<file path="config.mk">
export PLATFORM = asap7
export DESIGN_NAME = spi_frame_master
export DESIGN_NICKNAME = d
export VERILOG_FILES = /design/src/rtl/spi_frame_master.sv
export SDC_FILE = /design/constraint.sdc
export NUM_CORES = 1
export LEC_CHECK = 0
export BUFFER_PORTS_ARGS = -buffer_cell BUFx2_ASAP7_75t_R
export CORE_MARGIN = 1.5
export CORE_UTILIZATION = 44
export CORNER = BC
export CTS_CLUSTER_DIAMETER = 25
export CTS_CLUSTER_SIZE = 40
export DETAILED_ROUTE_END_ITERATION = 8
export PLACE_DENSITY = 0.64
export SKIP_LAST_GASP = 1
export SLEW_MARGIN = 40
export SYNTH_ARGS = -nofsm -noshare
export SYNTH_HDL_FRONTEND = slang
export SYNTH_SLANG_ARGS = --single-unit
</file>
<file path="constraint.sdc">
# times in ps, capacitances in fF
create_clock -name i_Clk -period 380 [get_ports i_Clk]
set_input_delay 19 -clock i_Clk [delete_from_list [all_inputs] [get_ports i_Clk]]
set_output_delay 19 -clock i_Clk [all_outputs]
set_load 0.5 [all_outputs]
</file>
<file path="src/rtl/spi_frame_master.sv">
// SPI mode-0 (CPOL=0, CPHA=0) frame master.
// Takes bytes from a valid/ready stream with an end-of-frame tag and shifts
// them out LSB first, keeping SS low from the first bit to the last bit of a
// frame. A one-byte hold register lets the next byte be queued while the
// current one is being shifted, so consecutive bytes go out with a continuous
// SCK. If the next byte is late, SCK parks low with SS still asserted.

module spi_frame_master #(
    parameter int unsigned CLK_DIV  = 10,
    parameter int unsigned SS_SETUP = 10,
    parameter int unsigned SS_HOLD  = 10,
    parameter int unsigned SS_GAP   = 20
) (
    input  logic       i_Clk,
    input  logic       i_Resetn,
    input  logic [7:0] i_Data,
    input  logic       i_Last,
    input  logic       i_Valid,
    output logic       o_Ready,
    output logic       o_MOSI,
    output logic       o_SCK,
    output logic       o_SS,
    output logic       o_Busy,
    output logic       o_Done
);

    localparam int unsigned DATA_W  = 8;
    localparam int unsigned BIT_W   = $clog2(DATA_W);
    localparam int unsigned MAX_A   = (CLK_DIV > SS_SETUP) ? CLK_DIV : SS_SETUP;
    localparam int unsigned MAX_B   = (SS_HOLD > SS_GAP) ? SS_HOLD : SS_GAP;
    localparam int unsigned CNT_MAX = (MAX_A > MAX_B) ? MAX_A : MAX_B;
    localparam int unsigned CNT_W   = $clog2(CNT_MAX + 1);

    localparam logic [CNT_W-1:0] DIV_END   = CNT_W'(CLK_DIV - 1);
    localparam logic [CNT_W-1:0] SETUP_END = CNT_W'(SS_SETUP - 1);
    localparam logic [CNT_W-1:0] HOLD_END  = CNT_W'(SS_HOLD - 1);
    localparam logic [CNT_W-1:0] GAP_END   = CNT_W'(SS_GAP - 1);
    localparam logic [BIT_W-1:0] BIT_LAST  = BIT_W'(DATA_W - 1);

    typedef enum logic [2:0] {
        IDLE,
        SETUP,
        LOW,
        HIGH,
        HOLD,
        GAP
    } state_t;

    state_t              state;
    logic [CNT_W-1:0]    cnt;
    logic [BIT_W-1:0]    bit_cnt;
    logic [DATA_W-1:0]   shifter;
    logic                cur_last;
    logic                stall;

    logic [DATA_W-1:0]   hold_data;
    logic                hold_last;
    logic                hold_full;

    logic                rst_meta_n;
    logic                rst_sync_n;

    logic                accept_c;
    logic                cnt_end_c;
    logic                load_c;

    // Reset synchroniser: assertion is immediate, release aligned to i_Clk.
    always_ff @(posedge i_Clk or negedge i_Resetn) begin
        if (!i_Resetn) begin
            rst_meta_n <= 1'b0;
            rst_sync_n <= 1'b0;
        end else begin
            rst_meta_n <= 1'b1;
            rst_sync_n <= rst_meta_n;
        end
    end

    // Handshake, phase-counter terminal count and shifter-load decode.
    always_comb begin
        accept_c  = i_Valid & o_Ready;
        cnt_end_c = 1'b0;
        load_c    = 1'b0;
        case (state)
            SETUP:    cnt_end_c = (cnt == SETUP_END);
            LOW:      cnt_end_c = (cnt == DIV_END);
            HIGH:     cnt_end_c = (cnt == DIV_END);
            HOLD:     cnt_end_c = (cnt == HOLD_END);
            GAP:      cnt_end_c = (cnt == GAP_END);
            default:  cnt_end_c = 1'b0;
        endcase
        case (state)
            IDLE:     load_c = hold_full;
            LOW:      load_c = stall & hold_full;
            HIGH:     load_c = cnt_end_c & (bit_cnt == BIT_LAST) & ~cur_last & hold_full;
            default:  load_c = 1'b0;
        endcase
    end

    // One-byte hold register; a same-cycle accept and load leaves it full.
    always_ff @(posedge i_Clk or negedge rst_sync_n) begin
        if (!rst_sync_n) begin
            hold_data <= '0;
            hold_last <= 1'b0;
            hold_full <= 1'b0;
            o_Ready   <= 1'b1;
        end else begin
            if (accept_c) begin
                hold_data <= i_Data;
                hold_last <= i_Last;
                hold_full <= 1'b1;
            end else if (load_c) begin
                hold_full <= 1'b0;
            end
            o_Ready <= ~(accept_c | (hold_full & ~load_c));
        end
    end

    // Frame sequencer: SS setup, SCK low/high phases, underrun stall, SS hold and gap.
    always_ff @(posedge i_Clk or negedge rst_sync_n) begin
        if (!rst_sync_n) begin
            state    <= IDLE;
            cnt      <= '0;
            bit_cnt  <= '0;
            shifter  <= '0;
            cur_last <= 1'b0;
            stall    <= 1'b0;
            o_SS     <= 1'b1;
            o_SCK    <= 1'b0;
            o_MOSI   <= 1'b0;
            o_Busy   <= 1'b0;
            o_Done   <= 1'b0;
        end else begin
            o_Done <= 1'b0;
            case (state)
                IDLE: begin
                    if (hold_full) begin
                        shifter  <= hold_data;
                        cur_last <= hold_last;
                        o_SS     <= 1'b0;
                        o_Busy   <= 1'b1;
                        cnt      <= '0;
                        state    <= SETUP;
                    end
                end

                SETUP: begin
                    if (cnt_end_c) begin
                        o_MOSI  <= shifter[0];
                        bit_cnt <= '0;
                        cnt     <= '0;
                        state   <= LOW;
                    end else begin
                        cnt <= cnt + CNT_W'(1);
                    end
                end

                LOW: begin
                    if (stall) begin
                        // Parked between bytes: counter frozen until a byte arrives.
                        if (hold_full) begin
                            shifter  <= hold_data;
                            cur_last <= hold_last;
                            o_MOSI   <= hold_data[0];
                            bit_cnt  <= '0;
                            cnt      <= '0;
                            stall    <= 1'b0;
                        end
                    end else if (cnt_end_c) begin
                        o_SCK <= 1'b1;
                        cnt   <= '0;
                        state <= HIGH;
                    end else begin
                        cnt <= cnt + CNT_W'(1);
                    end
                end

                HIGH: begin
                    if (cnt_end_c) begin
                        o_SCK <= 1'b0;
                        cnt   <= '0;
                        if (bit_cnt != BIT_LAST) begin
                            shifter <= {1'b0, shifter[DATA_W-1:1]};
                            o_MOSI  <= shifter[1];
                            bit_cnt <= bit_cnt + BIT_W'(1);
                            state   <= LOW;
                        end else if (cur_last) begin
                            state <= HOLD;
                        end else if (hold_full) begin
                            shifter  <= hold_data;
                            cur_last <= hold_last;
                            o_MOSI   <= hold_data[0];
                            bit_cnt  <= '0;
                            state    <= LOW;
                        end else begin
                            stall <= 1'b1;
                            state <= LOW;
                        end
                    end else begin
                        cnt <= cnt + CNT_W'(1);
                    end
                end

                HOLD: begin
                    if (cnt_end_c) begin
                        o_SS   <= 1'b1;
                        o_Done <= 1'b1;
                        cnt    <= '0;
                        state  <= GAP;
                    end else begin
                        cnt <= cnt + CNT_W'(1);
                    end
                end

                GAP: begin
                    if (cnt_end_c) begin
                        o_Busy <= 1'b0;
                        cnt    <= '0;
                        state  <= IDLE;
                    end else begin
                        cnt <= cnt + CNT_W'(1);
                    end
                end

                default: begin
                    state <= IDLE;
                end
            endcase
        end
    end

endmodule

</file>
# After elaboration in Yosys (flattened, before gate mapping)

Cells that the tools add are included.

Add/sub/neg operators: 2
Eq/ne operators: 21
Muxes and demuxes: 61
Bitwise operators: 10
Reduce and logical (&&, ||, !) cells: 18

Operators with widths:

| cell                                                                   | number |
|---|---|
| 3-bit two-way mux                                                      | 14 |
| 8-bit two-way mux                                                      | 5 |
| 1-bit two-way mux                                                      | 27 |
| 8-bit one-hot mux with 3 select lines                                  | 1 |
| 2-bit inequality test (second input constant)                          | 11 |
| 3-bit one-hot mux with 6 select lines                                  | 1 |
| 5-bit two-way mux                                                      | 3 |
| 5-bit one-hot mux with 3 select lines                                  | 1 |
| 4-bit AND reduction                                                    | 3 |
| 1-bit one-hot mux with 2 select lines                                  | 5 |
| 5-bit AND reduction                                                    | 2 |
| 3-bit equality test (second input constant)                            | 3 |
| 1-bit one-hot mux with 3 select lines                                  | 3 |
| 3-bit one-hot mux with 3 select lines                                  | 1 |
| 3-bit nonzero test                                                     | 3 |
| 2-bit nonzero test                                                     | 4 |
| 4-bit OR reduction                                                     | 2 |
| 7-bit AND reduction                                                    | 1 |
| 1-bit AND                                                              | 6 |
| 3-bit by 2-bit equality test with 1-bit output (second input constant) | 2 |
| 3-bit inequality test (second input constant)                          | 2 |
| 3-bit AND reduction                                                    | 2 |
| 5-bit by 1-bit adder with 5-bit output (second input constant)         | 1 |
| 5-bit by 4-bit equality test with 1-bit output (second input constant) | 1 |
| other kinds (6)                                                        | 8 |

Register bits: 39
Bits of input ports: 12
Output and inout port bits: 6

# Depth between registers and ports, before layout

Gate-level depths: netlist (run 1).

Depth after elaboration: 11
Depth in mapped cells: 7

# Worst setup path before layout (run 1)

Ideal clock, no wire load.

Path kind: register to register
Start: register state[0]
End: register shifter[7]
Setup time: 15.4 ps
Arrival time: 182.8 ps
Data required time: 364.6 ps
Setup slack: 181.8 ps
Stages on the path, launching flop included: 6
Buffers on the path: 1
Period minus slack after synthesis: 198.2 ps
Cells stage by stage: DFFASRHQNx1 BUFx6f AND2x4 AOI21x1 NOR3x2 OAI21x1

Cells in the longest elaborated chain, start to end: 5
Elaborated cells between the ends (all ways): 14
Those cells by class: 8 x eq/ne; 2 x mux; 4 x reduce/logical

Ends and longest elaborated chain:

| item                                                                   | RTL line | RTL |
|---|---|---|
| start, declared                                                        | 49       | `state_t state;` |
| start signal, assigned                                                 | 121      | `state <= IDLE;` |
| start signal, assigned                                                 | 142      | `state <= SETUP;` |
| start signal, assigned                                                 | 151      | `state <= LOW;` |
| 3-bit by 2-bit equality test with 1-bit output (tied with other cells) | 83, 134  |  |
| 4-bit OR reduction (no source line)                                    | --       |  |
| 1-bit one-hot mux with 2 select lines                                  | 83       | `case (state)` |
| 2-bit inequality test (no source line)                                 | --       |  |
| 4-bit AND reduction (no source line)                                   | --       |  |
| end signal, assigned                                                   | 137      | `shifter <= hold_data;` |
| end signal, assigned                                                   | 161      | `shifter <= hold_data;` |
| end signal, assigned                                                   | 182      | `shifter <= {1'b0, shifter[DATA_W-1:1]};` |
| end, declared                                                          | 52       | `logic [DATA_W-1:0] shifter;` |

Parallel ways exist; a longest one is shown, timed or not.
A chain may end at the register's enable or synchronous reset.

# Worst setup path after layout (run 1)

Start: register state[1]
End: register shifter[7]

Same word-level chain as after synthesis.

==> results.md, run 1 <==
* I/O Buffers at 17
* Gate power share at 14.6%
* CTS tree: done
* Setup_tns at 0 ps
* Chip width at roughly 12 µm
* Pwr per Cell Area at 6990 nW/µm²
* Worst Tran Pin Value at 129 ps
* Vias per cell at about 7
* Crit Path Class: register to register
* Initial DRC Count at 42
* CTS H-tree depth at 2
* Number of global-route vias before repair at ~2,400
* Worst path top cell family by delay: flip-flops
* Overflow after GRT at 0
* Max-slew violation count at 0
* Overall Power at just under 0.3 mW
* Slew margin rel. at around 60%
* CP Capture Type: register
* Multi-input logic area at 18.3 µm²
* GP Congestion at 0.526
* Synthesized instance count at 244
* Critical path's largest stage delay at 93 ps
* Peak VDD IR at between 0.002 and 0.0025 V
* Cell Chain, Critical Path: NOR2x2 -> AND4x1 -> AO21x1 -> NOR3x2 -> OAI21x1
* Status: finished clean
* Final critical-path share of the clock period at approximately 70%
* Synth warn at 1
* Buf+Inv Stages, Crit Path at 0
* Int Pwr at between 0.2 and 0.25 mW
* Later-pin clock latency in the skew report at ~42 ps
* Clock sink count at 39
* Most frequent cell after synthesis: DFFASRHQNx1
* Inst Count DP at 352
* Sequential cell area at about 15 µm²
* Vias at ~2,600
* RSZ-0062 raised after global routing: no
* WL final at 664 µm
* Clk pwr share at 33.1%
* Routed wire length per instance at 1.74 µm
* Final Critical Period at about 260 ps
* # setup viols final at 0
* Synth Area per Inst at approximately 0.15 µm²
* Longest Clk Path Bufs at 2
* Yosys top cell area share at between 40 and 50%
* Fin cells at approximately 380
* Post-CTS Resized at 0
* Placement Setup Slack at 129 ps
* Sw Ratio at between 30% and 40%
* Pleak at 23.8 nW
* Ant. Diodes at 0
* Clock skew at about 4.5 ps
* Worst-path clk slew at roughly 30 ps
* Switching pwr at a little over 0.09 mW
* Placed Area at just under 40 µm²
* DR DRC count at 0
* Die H at between 10 and 15 µm
* Mapped cell area at between 30 and 40 µm²
* Number of I/O pins at 18
* Max-cap viol count at 0
* Register share of total power at roughly 52%
* Max FO, Critical Path at 15
* Fmax at 3830 MHz
* Initial core utilization at between 40 and 50%
* Core ar. at just under 80 µm²
* FILL cells at about 430
* Slowest CP cell: DFFASRHQNx1
* Setup ws final at about 120 ps
* Final nets at 329
* Num CTS Buffers at 5
* Setup crit start kind: register
* Most frequent cells after synthesis: DFFASRHQNx1, AO21x1, INVx1
* Fin area at 41.6 µm²
* Req. time, crit path at about 410 ps
* Sequential share of the synthesized area at between 40% and 50%
* Routed Antenna Nets at 0
* Flops & latches, synth at 39
* Largest area contributor in the netlist: DFFASRHQNx1
* Std-Cell Rows at 32
* Fin. Hold Viols at 0
* HPWL Detailed at around 490 µm
* Async S/R FF share, synth at 100%
* Netlist cell types at 43
* Top cells by area, synth: DFFASRHQNx1, AO21x1, OA31x2
* Die area at approximately 140 µm²
* Share of layout cells above drive strength 1 at approximately a third
* Synth Flop Type: DFFASRHQNx1
* Setup Buffers After CTS at 0
* Area Overhead vs Synth at 16.3%
* CTS root buffer: BUFx2
* First-pass GRT wire length at roughly 1100 µm
* Worst Hold Class: input pin to async pin
* Gr usage total at 5.62%
* Critical path arrival at between 200 and 300 ps
* Largest net degree at the start of global routing at 21
* DR pass1 iterations at 4
final timing paths:
kind	startpoint	to	slack, ps	cells past startpoint
min in group i_Clk	i_Data[1]	hold_data[1]	11	4
max	state[1]	shifter[7]	119	5
max reg2reg	state[1]	shifter[7]	119	5
max in group asynchronous	rst_sync_n	o_SS	238	2
min reg2reg	rst_meta_n	rst_sync_n	32	1
min	i_Resetn	rst_meta_n	11	5
worst register-to-register path, stage delays in order, from the launching register on:
cell and delay (ps):
DFFASRHQNx1 93, NOR2x2 30, AND4x1 30, AO21x1 40, NOR3x2 39, OAI21x1 15
flip-flops by register name (all words and copies together), names as in the netlist:
signal	cells
bit_cnt	3
rst_sync_n	1
o_Ready	1
hold_last	1
o_Done	1
cnt	5
cur_last	1
o_SCK	1
rst_meta_n	1
state	3
stall	1
shifter	8
hold_full	1
o_MOSI	1
o_SS	1
hold_data	8
o_Busy	1
layout make-up:
class	count	share of cell area (%)
well taps	64	4.48
tie cells	40	4.20
inverters	25	2.91
flip-flops and latches	39	35.5
clock inverters	2	0.420
repair buffers	40	7.04
clock buffers	6	1.44
multi-input cells	166	44.0
power groups by stage:
| stage | clock, mW | sequential [mW] | combinational, mW |
|---|---|---|---|
| 4_1_cts | 0.0970 | 0.152 | 0.0416 |
| 6_report | 0.0963 | 0.152 | 0.0425 |
| 3_5_place_dp | 0 | 0.156 | 0.0367 |
| 2_1_floorplan | 0 | 0.152 | 0.0339 |
| 5_1_grt | 0.102 | 0.153 | 0.0447 |
| 3_3_place_gp | 0 | 0.156 | 0.0362 |
cell usage in the layout, fill, tap and decap left out, types with 3 or more instances in the layout:
master       synthesis  layout
OR3x1                8       8
AND2x2               6       6
OA21x2              15      15
AO32x1               6       6
AO21x1              28      28
DFFASRHQNx1         39      39
INVx1               21      21
AND3x1               6       6
TIEHIx1              1      40
OAI21x1              9       9
AOI21x1             12      12
AND4x2               3       3
OR2x2                6       6
OA211x2              6       6
BUFx2                5      44
NAND2x1             10      10
OR4x1                3       3
NOR2x1              16      16
OA31x2               8       8
per-stage QoR:
step	hold slack [ps]	utilization (%)
floorplan	2.10	-
global placement	12.4	50.7
detailed placement	12.4	50.7
CTS	0.296	53.7
global route	8.35	53.7
finish	10.7	53.7
cells by family (layout without fill, tap and decap cells):
| logic type | after synthesis | in the layout | share of synthesized area [%] |
|---|---|---|---|
| other | 1 | 40 | 0.122 |
| AND/OR/NAND/NOR | 72 | 72 | 20.5 |
| buffers and inverters | 38 | 73 | 7.41 |
| flip-flops | 39 | 39 | 41.3 |
| AO/OA/AOI/OAI | 94 | 94 | 30.7 |
metal layers:
metal	track usage [%]	wire length, µm	vias to the layer above
M2	13.6	280	1479
M1	-	-	973
M7	0	0	-
M3	10.9	321	133
M4	1.54	48	17
M5	1.22	13	0
M6	0	0	0
what timing repair did:
action                                 CTS  global route
endpoints found under the hold margin   11             1
setup endpoints to repair                0             0
hold buffers                            21             1
(Power assumes the default switching activity.)
==> run 2: changes to the inputs <==
Settings changed: PLACE_DENSITY 0.64 to 0.66.
Clock period 380 ps to 240 ps, I/O delays scaled along.
==> run 2 against run 1 <==
Effect of this change: hold slack lost 6.8 ps; power grew 59%; clock power grew 59%; clock-buffer cell count is the same; largest cell class unchanged; highest routed layer unchanged.
==> results.md, run 2 (synthesized netlist as in run 1, its figures left out) <==
* Status: finished clean (unchanged)
* CTS root buffer: BUFx2 (unchanged)
* Num CTS Buffers at 5 (unchanged)
* Most frequent cells in the layout: BUFx2, TIEHIx1, DFFASRHQNx1 (unchanged)
* Routed Antenna Nets at 0 (unchanged)
* Req. time, crit path at 267 ps (was 408 ps)
* Gate power share at 15.2% (was 14.6%)
* Number of global-route vias before repair at 2,372 (was 2,357)
* First-pass GRT wire length at 1140 µm (was 1110 µm)
* DR DRC count at 0 (unchanged)
* Max-cap viol count at 0 (unchanged)
* I/O Buffers at 17 (unchanged)
* Setup_tns at 0 ps (unchanged)
* Area Overhead vs Synth at 18.4% (was 16.3%)
* Vias at 2,639 (was 2,602)
* Fin area at 42.4 µm² (was 41.6 µm²)
* Worst Hold Class: input pin to register (was input pin to async pin)
* Routed wire length per instance at 1.77 µm (was 1.74 µm)
* Share of layout cells above drive strength 1 at 35.6% (was 34.0%)
* HPWL Detailed at 523 µm (was 495 µm)
* Pleak at 24.7 nW (was 23.8 nW)
* Fmax at 4370 MHz (was 3830 MHz)
* Setup crit start kind: register (unchanged)
* Std-Cell Rows at 32 (unchanged)
* Max FO, Critical Path at 12 (was 15)
* Max-slew violation count at 0 (unchanged)
* M4 wire len at 53 µm (was 48 µm)
* Core ar. at 77.4 µm² (unchanged)
* Crit Path Class: register to register (unchanged)
* Number of I/O pins at 18 (unchanged)
* Initial DRC Count at 130 (was 42)
* Inst Count DP at 360 (was 352)
* Placed Area at 40.0 µm² (was 39.2 µm²)
* Longest Clk Path Bufs at 2 (unchanged)
* Switching pwr at 0.145 mW (was 0.0910 mW)
* Ant. Diodes at 0 (unchanged)
* Final nets at 337 (was 329)
* Post-CTS Resized at 0 (unchanged)
* Largest net degree at the start of global routing at 20 (was 21)
* CTS tree: done (unchanged)
* Setup Buffers After CTS at 0 (unchanged)
* Clk pwr share at 33.0% (was 33.1%)
* Pwr per Cell Area at 10,900 nW/µm² (was 6990 nW/µm²)
* Biggest regs: hold_data (8), shifter (8), cnt (5) (unchanged)
* Overflow after GRT at 0 (unchanged)
* Chip width at 12.0 µm (unchanged)
* Slew margin rel. at 75.0% (was 59.8%)
* Sw Ratio at 31.3% (about the same)
* FILL cells at 406 (was 431)
* Later-pin clock latency in the skew report at 40 ps (was 42 ps)
* Fin. Hold Viols at 0 (unchanged)
* Worst-path clk slew at 30 ps (about the same)
* Register share of total power at 51.8% (was 52.3%)
* CTS H-tree depth at 2 (unchanged)
* Int Pwr at 0.318 mW (was 0.200 mW)
* Setup ws final at 11.2 ps (was 119 ps)
* Fin cells at 390 (was 382)
* WL final at 692 µm (was 664 µm)
* Clock skew at 3.82 ps (was 4.54 ps)
* WL M2 at 287 µm (was 280 µm)
* Placement Setup Slack at 17.8 ps (was 129 ps)
* # setup viols final at 0 (unchanged)
* Critical path arrival at 256 ps (was 289 ps)
* M3 wire length at 335 µm (was 321 µm)
* Clock sink count at 39 (unchanged)
* CP Capture Type: register (unchanged)
* Die H at 12.0 µm (unchanged)
* Final critical-path share of the clock period at 95.3% (was 68.7%)
* Worst Tran Pin Value at 80.0 ps (was 129 ps)
* Final Critical Period at 229 ps (was 261 ps)
* Gr usage total at 5.83% (was 5.62%)
* Peak VDD IR at 0.00315 V (was 0.00212 V)
* DR pass1 iterations at 2 (was 4)
* Die area at 144 µm² (unchanged)
* Initial core utilization at 46.2% (unchanged)
* Most common cell after layout, fill and taps aside: BUFx2 (unchanged)
* Vias per cell at 6.77 (was 6.81)
* RSZ-0062 raised after global routing: no (unchanged)
* GP Congestion at 0.542 (was 0.526)
-- run 2: changes by cell type in the layout (fill, tap and decap cells not counted) --
cell / delta
BUFx6f: +1
BUFx3: +7
-- run 2: cell type report --
type	count	area, µm²	share of cell area, %
Multi-Input combinational cell	166	18.3	43.2
Tap cell	64	1.87	4.40
Clock inverter	2	0.175	0.413
Tie cell	40	1.75	4.13
Sequential cell	39	14.8	34.9
Timing Repair Buffer	48	3.69	8.70
Clock buffer	6	0.598	1.41
Inverter	25	1.21	2.86
-- run 2: power by group through the flow --
stage               Clock [mW]  Combinational, mW  Sequential [mW]
finish                   0.153             0.0703            0.240
detailed placement           0             0.0622            0.246
floorplan                    0             0.0536            0.241
global route             0.161             0.0741            0.242
CTS                      0.154             0.0702            0.240
global placement             0             0.0610            0.246
-- run 2: what timing repair did --
action                                  4_1_cts  5_1_grt
hold buffers                                 22        0
hold endpoints to repair                     11        0
endpoints found under the setup margin        0        0
-- run 2: path summary, 6_finish.rpt --
kind,from,to,slack [ps],cells after the start
min in group asynchronous,i_Resetn,rst_meta_n,5,5
min reg2reg,rst_meta_n,rst_sync_n,32,1
max in group asynchronous,rst_sync_n,o_SCK,136,2
min,i_Data[0],hold_data[0],4,4
max reg2reg,state[2],shifter[7],11,5
max,state[2],shifter[7],11,5
-- run 2: critical path: stages (launching register included) --
cell and delay, ps:
DFFASRHQNx1 72, INVx1 36, OR3x1 35, AND2x4 29
NOR3x2 27, OAI21x1 14
-- run 2: metrics by stage --
stage                     utilization, %  total power, mW  hold slack (ps)
after floorplan                        -            0.295            -4.90
after global placement              51.7            0.307             5.33
after detailed placement            51.7            0.309             5.38
after CTS                           54.7            0.464             2.77
after global routing                54.7            0.477             1.72
final                               54.7            0.464             3.94
-- run 2: routing by layer --
metal / track usage, % / share of wire (%)
M7: 0 / 0
M3: 11.3 / 48
M5: 1.36 / 2.3
M2: 14.1 / 41
M6: 0 / 0
M4: 1.51 / 7.7
==> run 3: changes to the inputs <==
Settings changed: PLACE_DENSITY 0.66 to 0.64.
Clock period 240 ps to 230 ps, I/O delays scaled along.
==> run 3 against run 2 <==
Effect of this change: fmax up 8.8%; highest routed layer unchanged; critical path type unchanged; global-route usage is 0.052 points lower; routed wire length fell by 2.3%; largest cell class unchanged; final cell count is 0.77% higher.
==> results.md, run 3 (synthesized netlist as in run 1, its figures left out) <==
* CP Capture Type: register (unchanged)
* Overflow after GRT at 0 (unchanged)
* Register share of total power at 54.3% (was 51.8%)
* Chip width at 12.0 µm (unchanged)
* Initial core utilization at 46.2% (unchanged)
* Setup crit start kind: register (unchanged)
* WL final at 676 µm (was 692 µm)
* Pleak at 24.9 nW (was 24.7 nW)
* Clock sink count at 39 (unchanged)
* Most common cell after layout, fill and taps aside: BUFx2 (unchanged)
* M3 wire length at 328 µm (was 335 µm)
* GP Congestion at 0.559 (was 0.542)
* Longest Clk Path Bufs at 2 (unchanged)
* Fin. Hold Viols at 0 (unchanged)
* Switching pwr at 0.153 mW (was 0.145 mW)
* Worst-path clk slew at 32 ps (was 30 ps)
* CTS root buffer: BUFx2 (unchanged)
* Later-pin clock latency in the skew report at 41 ps (was 40 ps)
* Pwr per Cell Area at 10,800 nW/µm² (was 10,900 nW/µm²)
* Worst Tran Pin Value at 97.6 ps (was 80.0 ps)
* M4 wire len at 45 µm (was 53 µm)
* Final Critical Period at 210 ps (was 229 ps)
* Die area at 144 µm² (unchanged)
* Slew margin rel. at 69.5% (was 75.0%)
* DR DRC count at 0 (unchanged)
* Vias per cell at 6.66 (was 6.77)
* Critical path arrival at 238 ps (was 256 ps)
* Final nets at 340 (was 337)
* Clock skew at 5.00 ps (was 3.82 ps)
* Number of I/O pins at 18 (unchanged)
* Share of layout cells above drive strength 1 at 36.2% (was 35.6%)
* Status: finished clean (unchanged)
* Area Overhead vs Synth at 18.8% (was 18.4%)
* Most frequent cells in the layout: BUFx2, TIEHIx1, DFFASRHQNx1 (unchanged)
* Std-Cell Rows at 32 (unchanged)
* Number of global-route vias before repair at 2,360 (was 2,372)
* Peak VDD IR at 0.00443 V (was 0.00315 V)
* DR pass1 iterations at 2 (unchanged)
* Clk pwr share at 29.5% (was 33.0%)
* Num CTS Buffers at 5 (unchanged)
* Placement Setup Slack at 25.3 ps (was 17.8 ps)
* Crit Path Class: register to register (unchanged)
* Core ar. at 77.4 µm² (unchanged)
* Setup ws final at 19.6 ps (was 11.2 ps)
* CTS tree: done (unchanged)
* Final critical-path share of the clock period at 91.5% (was 95.3%)
* Int Pwr at 0.307 mW (was 0.318 mW)
* Setup_tns at 0 ps (unchanged)
* Max-cap viol count at 0 (unchanged)
* Max FO, Critical Path at 7 (was 12)
* WL M2 at 287 µm (unchanged)
* Die H at 12.0 µm (unchanged)
* Vias at 2,619 (was 2,639)
* First-pass GRT wire length at 1120 µm (was 1140 µm)
* Initial DRC Count at 78 (was 130)
* Largest net degree at the start of global routing at 20 (unchanged)
* Ant. Diodes at 0 (unchanged)
* Routed wire length per instance at 1.72 µm (was 1.77 µm)
* Gr usage total at 5.78% (was 5.83%)
* Worst hold slack at 2.45 ps (was 3.94 ps)
* CTS H-tree depth at 2 (unchanged)
* Gate power share at 16.1% (was 15.2%)
* Req. time, crit path at 258 ps (was 267 ps)
* Worst Hold Class: input pin to register (unchanged)
* Max-slew violation count at 0 (unchanged)
* Biggest regs: hold_data (8), shifter (8), cnt (5) (unchanged)
* Post-CTS Resized at 0 (unchanged)
* Routed Antenna Nets at 0 (unchanged)
* # setup viols final at 0 (unchanged)
* HPWL Detailed at 521 µm (was 523 µm)
* Layout Utilization at 54.9% (was 54.7%)
* Sequential cell area at 14.8 µm² (unchanged)
* Sw Ratio at 33.3% (was 31.3%)
* RSZ-0062 raised after global routing: no (unchanged)
* Fmax at 4750 MHz (was 4370 MHz)
* FILL cells at 432 (was 406)
* Multi-input logic area at 18.3 µm² (unchanged)
* I/O Buffers at 17 (unchanged)
-- run 3: path summary, 6_finish.rpt --
kind | from | endpoint | slack, ps | cells past startpoint
max | cnt[0] | shifter[4] | 20 | 6
min | i_Data[1] | hold_data[1] | 2 | 4
max reg2reg | cnt[0] | shifter[4] | 20 | 6
min reg2reg | rst_meta_n | rst_sync_n | 32 | 1
max in group asynchronous | rst_sync_n | o_Done | 119 | 2
min in group asynchronous | i_Resetn | rst_meta_n | 3 | 5
-- run 3: final cells by class --
| cell class | instances | share of cell area (%) |
|---|---|---|
| clock buffer | 5 | 0.857 |
| clock inverter | 3 | 0.652 |
| inverter | 25 | 2.85 |
| multi-input combinational | 166 | 43.1 |
| sequential | 39 | 34.8 |
| tap | 64 | 4.39 |
| tie | 40 | 4.12 |
| timing repair buffer | 51 | 9.29 |
-- run 3: through the flow --
stage | total power [mW] | instance area (µm²) | instances
final | 0.460 | 42.5 | 393
after global routing | 0.476 | 42.5 | 393
after CTS | 0.463 | 42.5 | 393
after detailed placement | 0.322 | 40.3 | 363
after global placement | 0.322 | 40.3 | 363
after floorplan | 0.307 | 37.5 | 283
-- run 3: power groups by stage --
| stage | clock network, mW | logic (mW) | registers (mW) |
|---|---|---|---|
| after floorplan | 0 | 0.0560 | 0.251 |
| final | 0.136 | 0.0743 | 0.250 |
| after global placement | 0 | 0.0652 | 0.256 |
| after CTS | 0.139 | 0.0742 | 0.250 |
| after detailed placement | 0 | 0.0658 | 0.256 |
| after global routing | 0.146 | 0.0787 | 0.252 |
-- run 3: critical path, stage by stage (launching register included) --
cell and delay, ps:
DFFASRHQNx1 59, INVx1 23, AND5x2 34, AOI21x1 27, BUFx3 25, OA31x2 18, AOI21x1 9
-- run 3: per-layer routing --
layer	up-vias	part of all wire, %	global-route usage (%)
M2	1482	42	14.0
M5	0	2.2	1.42
M3	125	49	11.3
M6	0	0	0
M1	995	-	-
M4	17	6.7	1.41
M7	-	0	0
-- run 3: repair_timing --
item	CTS	global route
setup buffers	0	0
hold endpoints to repair	11	0
setup endpoints to repair	0	0
hold buffers	22	0
